`src/rtl/matmul_pkg.sv`:
```
// Shared types and constants for the sequential matrix multiplier.
// Memory word 0 of every matrix is a header: [7:0]=rows, [15:8]=cols.
package matmul_pkg;

  localparam int DATA_W    = 32;
  localparam int ADDR_W    = 7;
  localparam int HDR_ADDR  = 0;
  localparam int ELEM_BASE = 1;

  localparam int DIM_W     = 8;
  localparam int ROWS_LSB  = 0;
  localparam int COLS_LSB  = 8;
  localparam int MAX_ELEMS = 127;

  typedef enum logic [2:0] {
    S_IDLE,
    S_RDHDR,
    S_CHECK,
    S_HDR,
    S_MAC,
    S_WRITE,
    S_ERR,
    S_DONE
  } state_e;

endpackage

```
`src/rtl/matmul_mac.sv`:
```
// Multiply-accumulate unit with synchronous clear and enable.
// MATMUL_SAT_EN: accumulate in 2*DATA_W bits and saturate the output.
module matmul_mac
  import matmul_pkg::*;
(
  input  logic              clk,
  input  logic              rst,
  input  logic              clr,
  input  logic              en,
  input  logic [DATA_W-1:0] a,
  input  logic [DATA_W-1:0] b,
  output logic [DATA_W-1:0] acc_o
);

`ifdef MATMUL_SAT_EN
  localparam logic signed [2*DATA_W-1:0] SAT_MAX =
    {{(DATA_W+1){1'b0}}, {(DATA_W-1){1'b1}}};
  localparam logic signed [2*DATA_W-1:0] SAT_MIN =
    {{(DATA_W+1){1'b1}}, {(DATA_W-1){1'b0}}};

  logic signed [2*DATA_W-1:0] acc_q, acc_d, prod;

  assign prod = (2*DATA_W)'($signed(a)) * (2*DATA_W)'($signed(b));

  always_comb begin
    acc_o = acc_q[DATA_W-1:0];
    if (acc_q > SAT_MAX) begin
      acc_o = SAT_MAX[DATA_W-1:0];
    end else if (acc_q < SAT_MIN) begin
      acc_o = SAT_MIN[DATA_W-1:0];
    end
  end
`else
  // Low half of a two's-complement product is sign-agnostic, so wrap is exact.
  logic [DATA_W-1:0] acc_q, acc_d, prod;

  assign prod  = a * b;
  assign acc_o = acc_q;
`endif

  always_comb begin
    acc_d = acc_q;
    if (clr) begin
      acc_d = '0;
    end else if (en) begin
      acc_d = acc_q + prod;
    end
  end

  always_ff @(posedge clk or negedge rst) begin
    if (!rst) begin
      acc_q <= '0;
    end else begin
      acc_q <= acc_d;
    end
  end

endmodule

```
`src/rtl/matmul_fsm.sv`:
```
// Sequential C = A x B controller: reads headers, validates dimensions,
// one MAC per clock. Optional saturation via MATMUL_SAT_EN (in matmul_mac).
module matmul_fsm
  import matmul_pkg::*;
(
  input  logic              clk,
  input  logic              rst,
  input  logic              start,
  input  logic [DATA_W-1:0] data1,
  input  logic [DATA_W-1:0] data2,
  output logic [ADDR_W-1:0] Addr1,
  output logic [ADDR_W-1:0] Addr2,
  output logic [ADDR_W-1:0] Addr3,
  output logic [DATA_W-1:0] result,
  output logic              WE,
  output logic              Done,
  output logic              invalidmm,
  output state_e            dbg_state
);

  state_e state_q, state_d;
  logic [DIM_W-1:0] m_dim_q, m_dim_d, k_dim_q, k_dim_d;
  logic [DIM_W-1:0] k2_dim_q, k2_dim_d, n_dim_q, n_dim_d;
  logic [DIM_W-1:0] row_q, row_d, col_q, col_d, step_q, step_d;
  logic             inv_q, inv_d;

  logic              mac_en, mac_clr;
  logic [DATA_W-1:0] acc;

  logic [2*DIM_W-1:0] mn_size, mk_size, kn_size;
  logic               dims_bad;
  logic [ADDR_W-1:0]  a_idx, b_idx, c_idx;

  assign mn_size = (2*DIM_W)'(m_dim_q) * (2*DIM_W)'(n_dim_q);
  assign mk_size = (2*DIM_W)'(m_dim_q) * (2*DIM_W)'(k_dim_q);
  assign kn_size = (2*DIM_W)'(k2_dim_q) * (2*DIM_W)'(n_dim_q);

  assign dims_bad = (k_dim_q != k2_dim_q) ||
                    (m_dim_q == '0) || (k_dim_q == '0) ||
                    (k2_dim_q == '0) || (n_dim_q == '0) ||
                    (mn_size > (2*DIM_W)'(MAX_ELEMS)) ||
                    (mk_size > (2*DIM_W)'(MAX_ELEMS)) ||
                    (kn_size > (2*DIM_W)'(MAX_ELEMS));

  // Valid runs keep every product below 128, so ADDR_W-bit arithmetic is exact.
  assign a_idx = ADDR_W'(ELEM_BASE) + ADDR_W'(row_q) * ADDR_W'(k_dim_q) + ADDR_W'(step_q);
  assign b_idx = ADDR_W'(ELEM_BASE) + ADDR_W'(step_q) * ADDR_W'(n_dim_q) + ADDR_W'(col_q);
  assign c_idx = ADDR_W'(ELEM_BASE) + ADDR_W'(row_q) * ADDR_W'(n_dim_q) + ADDR_W'(col_q);

  always_comb begin
    state_d  = state_q;
    m_dim_d  = m_dim_q;
    k_dim_d  = k_dim_q;
    k2_dim_d = k2_dim_q;
    n_dim_d  = n_dim_q;
    row_d    = row_q;
    col_d    = col_q;
    step_d   = step_q;
    inv_d    = inv_q;
    case (state_q)
      S_IDLE: begin
        if (start) begin
          state_d = S_RDHDR;
          inv_d   = 1'b0;
        end
      end
      S_RDHDR: begin
        m_dim_d  = data1[ROWS_LSB +: DIM_W];
        k_dim_d  = data1[COLS_LSB +: DIM_W];
        k2_dim_d = data2[ROWS_LSB +: DIM_W];
        n_dim_d  = data2[COLS_LSB +: DIM_W];
        state_d  = S_CHECK;
      end
      S_CHECK: begin
        row_d   = '0;
        col_d   = '0;
        step_d  = '0;
        state_d = dims_bad ? S_ERR : S_HDR;
      end
      S_HDR: state_d = S_MAC;
      S_MAC: begin
        if (step_q == k_dim_q - DIM_W'(1)) begin
          step_d  = '0;
          state_d = S_WRITE;
        end else begin
          step_d = step_q + DIM_W'(1);
        end
      end
      S_WRITE: begin
        state_d = S_MAC;
        if (col_q == n_dim_q - DIM_W'(1)) begin
          col_d = '0;
          if (row_q == m_dim_q - DIM_W'(1)) begin
            state_d = S_DONE;
          end else begin
            row_d = row_q + DIM_W'(1);
          end
        end else begin
          col_d = col_q + DIM_W'(1);
        end
      end
      S_ERR: begin
        inv_d   = 1'b1;
        state_d = S_DONE;
      end
      S_DONE: begin
        if (!start) state_d = S_IDLE;
      end
      default: state_d = S_IDLE;
    endcase
  end

  // Memory-side outputs are decoded from the state so a reset clears them at once.
  always_comb begin
    Addr1   = ADDR_W'(HDR_ADDR);
    Addr2   = ADDR_W'(HDR_ADDR);
    Addr3   = ADDR_W'(HDR_ADDR);
    result  = '0;
    WE      = 1'b0;
    mac_en  = 1'b0;
    mac_clr = 1'b0;
    case (state_q)
      S_RDHDR: mac_clr = 1'b1;
      S_HDR: begin
        WE = 1'b1;
        result[ROWS_LSB +: DIM_W] = m_dim_q;
        result[COLS_LSB +: DIM_W] = n_dim_q;
      end
      S_MAC: begin
        Addr1  = a_idx;
        Addr2  = b_idx;
        mac_en = 1'b1;
      end
      S_WRITE: begin
        Addr3   = c_idx;
        result  = acc;
        WE      = 1'b1;
        mac_clr = 1'b1;
      end
      default: ;
    endcase
  end

  assign Done      = (state_q == S_DONE);
  assign invalidmm = inv_q;
  assign dbg_state = state_q;

  always_ff @(posedge clk or negedge rst) begin
    if (!rst) begin
      state_q  <= S_IDLE;
      m_dim_q  <= '0;
      k_dim_q  <= '0;
      k2_dim_q <= '0;
      n_dim_q  <= '0;
      row_q    <= '0;
      col_q    <= '0;
      step_q   <= '0;
      inv_q    <= 1'b0;
    end else begin
      state_q  <= state_d;
      m_dim_q  <= m_dim_d;
      k_dim_q  <= k_dim_d;
      k2_dim_q <= k2_dim_d;
      n_dim_q  <= n_dim_d;
      row_q    <= row_d;
      col_q    <= col_d;
      step_q   <= step_d;
      inv_q    <= inv_d;
    end
  end

  matmul_mac u_mac (
    .clk   (clk),
    .rst   (rst),
    .clr   (mac_clr),
    .en    (mac_en),
    .a     (data1),
    .b     (data2),
    .acc_o (acc)
  );

endmodule

```
`config.mk`:
```
export PLATFORM = ihp-sg13g2
export DESIGN_NAME = matmul_fsm
export DESIGN_NICKNAME = d
export VERILOG_FILES = /design/src/rtl/matmul_pkg.sv /design/src/rtl/matmul_mac.sv /design/src/rtl/matmul_fsm.sv
export SDC_FILE = /design/constraint.sdc
export NUM_CORES = 2
export LEC_CHECK = 0
export ABC_AREA = 1
export BUFFER_PORTS_ARGS = -buffer_cell sg13g2_buf_2
export CORE_MARGIN = 20
export CORE_UTILIZATION = 40
export CTS_BUF_LIST = sg13g2_buf_16
export DETAILED_ROUTE_END_ITERATION = 16
export GPL_TIMING_DRIVEN = 0
export PLACE_DENSITY = 0.6
export REMOVE_ABC_BUFFERS = 1
export SLEW_MARGIN = 20
export SYNTH_ARGS = -nofsm -noshare
export SYNTH_HDL_FRONTEND = slang
export SYNTH_SLANG_ARGS = --single-unit
export TNS_END_PERCENT = 1
```
`constraint.sdc`:
```
create_clock -name clk -period 4.6 [get_ports clk]
set_input_delay 0.23 -clock clk [delete_from_list [all_inputs] [get_ports clk]]
set_output_delay 0.23 -clock clk [all_outputs]
set_load 0.03 [all_outputs]
```
# == Yosys cells after proc, flatten, opt, wreduce, memory -nomap -nowiden ==
# Index checks and enable logic that the tools add are counted.
# totals
ff_bits,92
latch_bits,0
ram_bits,0
romBits,0
input_bits,67
output_inout_bits,59
wordCells,96
n_memories,0
# classes
add_sub_neg,13
n_mul,7
n_div,0
n_lt_le_gt_ge,3
eq_ne,16
shifts,0
mux,26
bitwise,0
reduce_logical,21
# op_table
op,count
$mux W32,2
$gt A16 B7 Y1 const B,3
$mul A8 B8 Y16,3
$pmux W8 S2,3
$add A32 B32 Y32,1
$logic_not A8 Y1,4
$mul A32 B32 Y32,1
$mux W8,4
$pmux W16 S2,1
$add A8 B1 Y8 const B,3
$eq A8 B8 Y1,3
$pmux W3 S8,1
$sub A8 B1 Y8 const B,3
$add A1 B7 Y7 const A,3
$add A7 B7 Y7,3
$mul A7 B7 Y7,3
$mux W7,3
$mux W16,1
$eq A3 B3 Y1 const B,4
$mux W3,4
$ne A2 B2 Y1 const B,5
$ne A8 B8 Y1,1
$reduce_bool A2 Y1,4
$logic_or A1 B1 Y1,7
9 further kinds,16

# == Depth between registers and ports, before layout ==
# logic_depth
ltp_word,10
mapped_depth,54
mapped_depth_nobuf,52

# == Cells and area by module ==
# A second synthesis with hierarchy kept.
# unflattened
cells_unflattened,6060
hier_area_um2,62079.4
# by_module_without_submodules
module,instances,cells_per_inst,area_per_inst_um2,seq_area_each_um2
matmul_mac,1,3780,38226.2,1567.6
matmul_fsm,1,2280,23853.2,2939.3

# == Least setup slack after synthesis ==
# OpenSTA, ideal clock, no wires.
# synth_timing
path_kind,input port to flip-flop
startpoint,input data1[10]
endpoint,register u_mac.acc_q[31] (netlist: u_mac.acc_o[31])
arrival_time_ns,3.510
t_required_ns,4.483
setup_slack_ns,0.973
stages,35
cell_sequence,buf_4 > buf_8 > buf_4 > nand2_1 > xor2_1 > xor2_1 > xor2_1 > xnor2_1 > xnor2_1 > xnor2_1 > xor2_1 > xor2_1 > xor2_1 > xor2_1 > xor2_1 > xor2_1 > xor2_1 > xor2_1 > xor2_1 > nand2_1 > inv_1 > nor2_2 > inv_2 > nor2_2 > a21oi_1 > nand2_2 > nand2_2 > nand2_2 > nand2_2 > nand2_2 > nand2_2 > nand2_1 > nand2_2 > nand3_1 > nand2_2
# synth_between
elab_chain_cells,4
# synth_lines
item,line,source
"start, declared",matmul_fsm.sv:9,"input logic [DATA_W-1:0] data1,"
$mul A32 B32 Y32,matmul_mac.sv:37,assign prod = a * b;
$add A32 B32 Y32,matmul_mac.sv:46,acc_d = acc_q + prod;
$mux W32,matmul_mac.sv:45,end else if (en) begin
$mux W32,matmul_mac.sv:43,if (clr) begin
"end signal, assigned",matmul_mac.sv:52,acc_q <= '0;
"end signal, assigned",matmul_mac.sv:54,acc_q <= acc_d;
"end, declared",matmul_mac.sv:35,"logic [DATA_W-1:0] acc_q, acc_d, prod;"
# Every way passes these cells. The select of a mux whose other input is x is not followed.
# A chain may end at the register's enable or synchronous reset.

# == Worst setup path after layout ==
# Same ends and word-level chain as after synthesis.

==> impl_metrics.ini <==
[global_route]
antenna_found_initial = 2
grt_usage = 0.105
grt_pass1_wl_um = 222000
grt_max_degree = 17
overflow = 0
grt_pass1_vias = 32800

[synth]
synthFlopType = dfrbpq_1
synth-seq-cells = 92
synthCells = 5754
yosysMostFrequentCell = nand2_1
syn_area_um2 = 58800
yosysUniqueCellTypes = 36
yosys.area.top_type = xnor2_1
yosys_warnings = 1
synth_seq_area_share = 0.0766
synth.avg_cell_area_um2 = 10.2
synthTopCellsByCount = nand2_1 (1293), xnor2_1 (681), inv_1 (652), xor2_1 (525), nor2_1 (479)
netlist_top_cells_area = xnor2_1 (17%), nand2_1 (16%), xor2_1 (13%)
yosys.area.top_type_share = 0.168

[detailed_routing]
vias = 34600
wirelength_um = 148000
first_iter_violations = 1796
wl_metal3_um = 63800
routedWlPerCell_um = 24.9
drc = 0
wl_metal4_um = 9260
wl_metal2_um = 74600
first_pass_iters = 5
antenna_left = 0
via_per_inst = 5.83

[clock_network]
cts_tree = built
htree_levels = 4
cts_root_buffer = buf_16
clockBufferDepth = 2
clkLatencyLatePin_ps = 240
cts_buffers = 17
cts_num_sinks = 92
clk_pin_slew_worst_paths_ps = 30

[place]
dpl_cell_area_um2 = 58700
dp_hpwl_um = 129000
dp.cells = 5901
post-place-ws_ps = -575
place_congestion = 0.489
io_buffers = 125

[floorplanning]
nWellTaps = 0
die_h_um = 423
core_um2 = 145000
die-area_um2 = 179000
initial_utilization = 0.406
io-pin-count = 126
fp.dieW_um = 423
rows = 100

[setup_path]
critPathArrivalTime_ps = 4390
crit_path_max_fanout = 8
worstPathRequired_ps = 4720
crit_slowest_cell = buf_4
cp-end-kind = flop
critPathLaunchType = input pin
max_stage_delay_ps = 200
crit_path_frequent_cell = xor2_1
crit_type = in2reg

[timing]
fin_skew_ps = 17.6
fanout_violations = 1
relSlewSlack = 0.840
final.setup.tns_ps = 0
finalSetupViolCount = 0
layout_min_cycle_time_ps = 4270
hold_violations = 0
timing.final.ws_setup_ps = 332
period_share = 0.928
tightest_slew_ps = 402
maxSlewViolCount = 0
timing.fmax_mhz = 234

[finish]
fillers = 9845
drive_above_1_share = 0.0683
n_antenna_cell = 0
syn_to_final_growth_pct = 2.06
finalNonFillerCells = 5933
fin_area_um2 = 60000
fin_nets = 5998

[worst_hold_path]
hold_class = in2reg

[flow_run]
maxCapViolCount = 0

[outcome]
status = finished with violations
violations = fanout limit
## worst max-delay path: cells and delay by family
kind	cells	cell delay (ps)
AO/OA/AOI/OAI	4	510
AND/OR/NAND/NOR	15	1060
buffers and inverters	5	730
XOR/XNOR	12	1840
## per-stage QoR
stage,utilization,hold WS (ps)
finish,0.415,207
global route,0.415,155
CTS,0.411,181
detailed placement,0.405,291
global placement,0.391,287
floorplan,-,280
## timing repair
| action | 4_1_cts | 5_1_grt |
|---|---|---|
| setup buffers | 0 | 24 |
| gates resized for setup | 20 | 95 |
| pin swaps | 0 | 30 |
| setup endpoints to repair | 6 | 10 |
| hold buffers | 0 | 0 |
## layout by cell type (no fill, tap or decap), types with 32 or more instances in the layout
master	count
o21ai_1	235
nor2b_1	154
a21oi_1	433
xnor2_1	681
a22oi_1	63
nor3_1	38
buf_2	147
buf_1	237
nand2_2	137
xor2_1	525
nor2_1	479
inv_1	656
buf_4	32
a21o_1	68
nand2_1	1293
and2_1	79
nand3_1	247
nand2b_1	178
dfrbpq_1	92
## area by class of cell
type / instances / area [um2] / area share
Multi-Input combinational cell: 4723 / 47300 / 0.788
Sequential cell: 92 / 4510 / 0.0751
Timing Repair Buffer: 426 / 3750 / 0.0625
Inverter: 671 / 3690 / 0.0615
Clock buffer: 17 / 771 / 0.0128
Clock inverter: 4 / 21.8 / 0.000363
## worst paths after layout
path	startpoint	end	slack, ps	cells past startpoint
setup reg to reg	n_dim_q[5]	dbg_state[2]	480	26
hold reg to reg	invalidmm	invalidmm	290	2
hold / removal	start	dbg_state[2]	210	3
setup / recovery	data1[10]	u_mac.acc_o[31]	330	36
min in group asynchronous	rst	u_mac.acc_o[6]	480	2
max in group asynchronous	rst	n_dim_q[0]	3300	5
## cells by family (layout without fill, tap and decap cells)
| family | count (synthesis) | count (layout) | synth area share |
|---|---|---|---|
| and+or+nand+nor | 2687 | 2687 | 0.368 |
| buffers and inverters | 939 | 1118 | 0.120 |
| DFF | 92 | 92 | 0.0766 |
| xor gates and xnor gates | 1206 | 1206 | 0.298 |
| AOI/OAI and AO/OA | 816 | 816 | 0.133 |
| muxes | 14 | 14 | 0.00432 |
## state kept, by name, summed over array words and instances (netlist names)
register     flops
u_mac.acc_o     32
col_q            8
k2_dim_q         8
k_dim_q          8
m_dim_q          8
n_dim_q          8
row_q            8
step_q           8
dbg_state        3
invalidmm        1
## routing by layer
| layer | track usage | up-vias | part of all wire |
|---|---|---|---|
| Metal2 | 0.254 | 15400 | 0.50 |
| Metal4 | 0.00650 | 21 | 0.063 |
| Metal1 | - | 18200 | - |
| Metal3 | 0.169 | 1002 | 0.43 |
| Metal5 | 0 | - | 0.00093 |
Power is left out: the tool's default activity adds up to more than one toggle a clock period on the data nets, which glitch-free logic cannot reach.
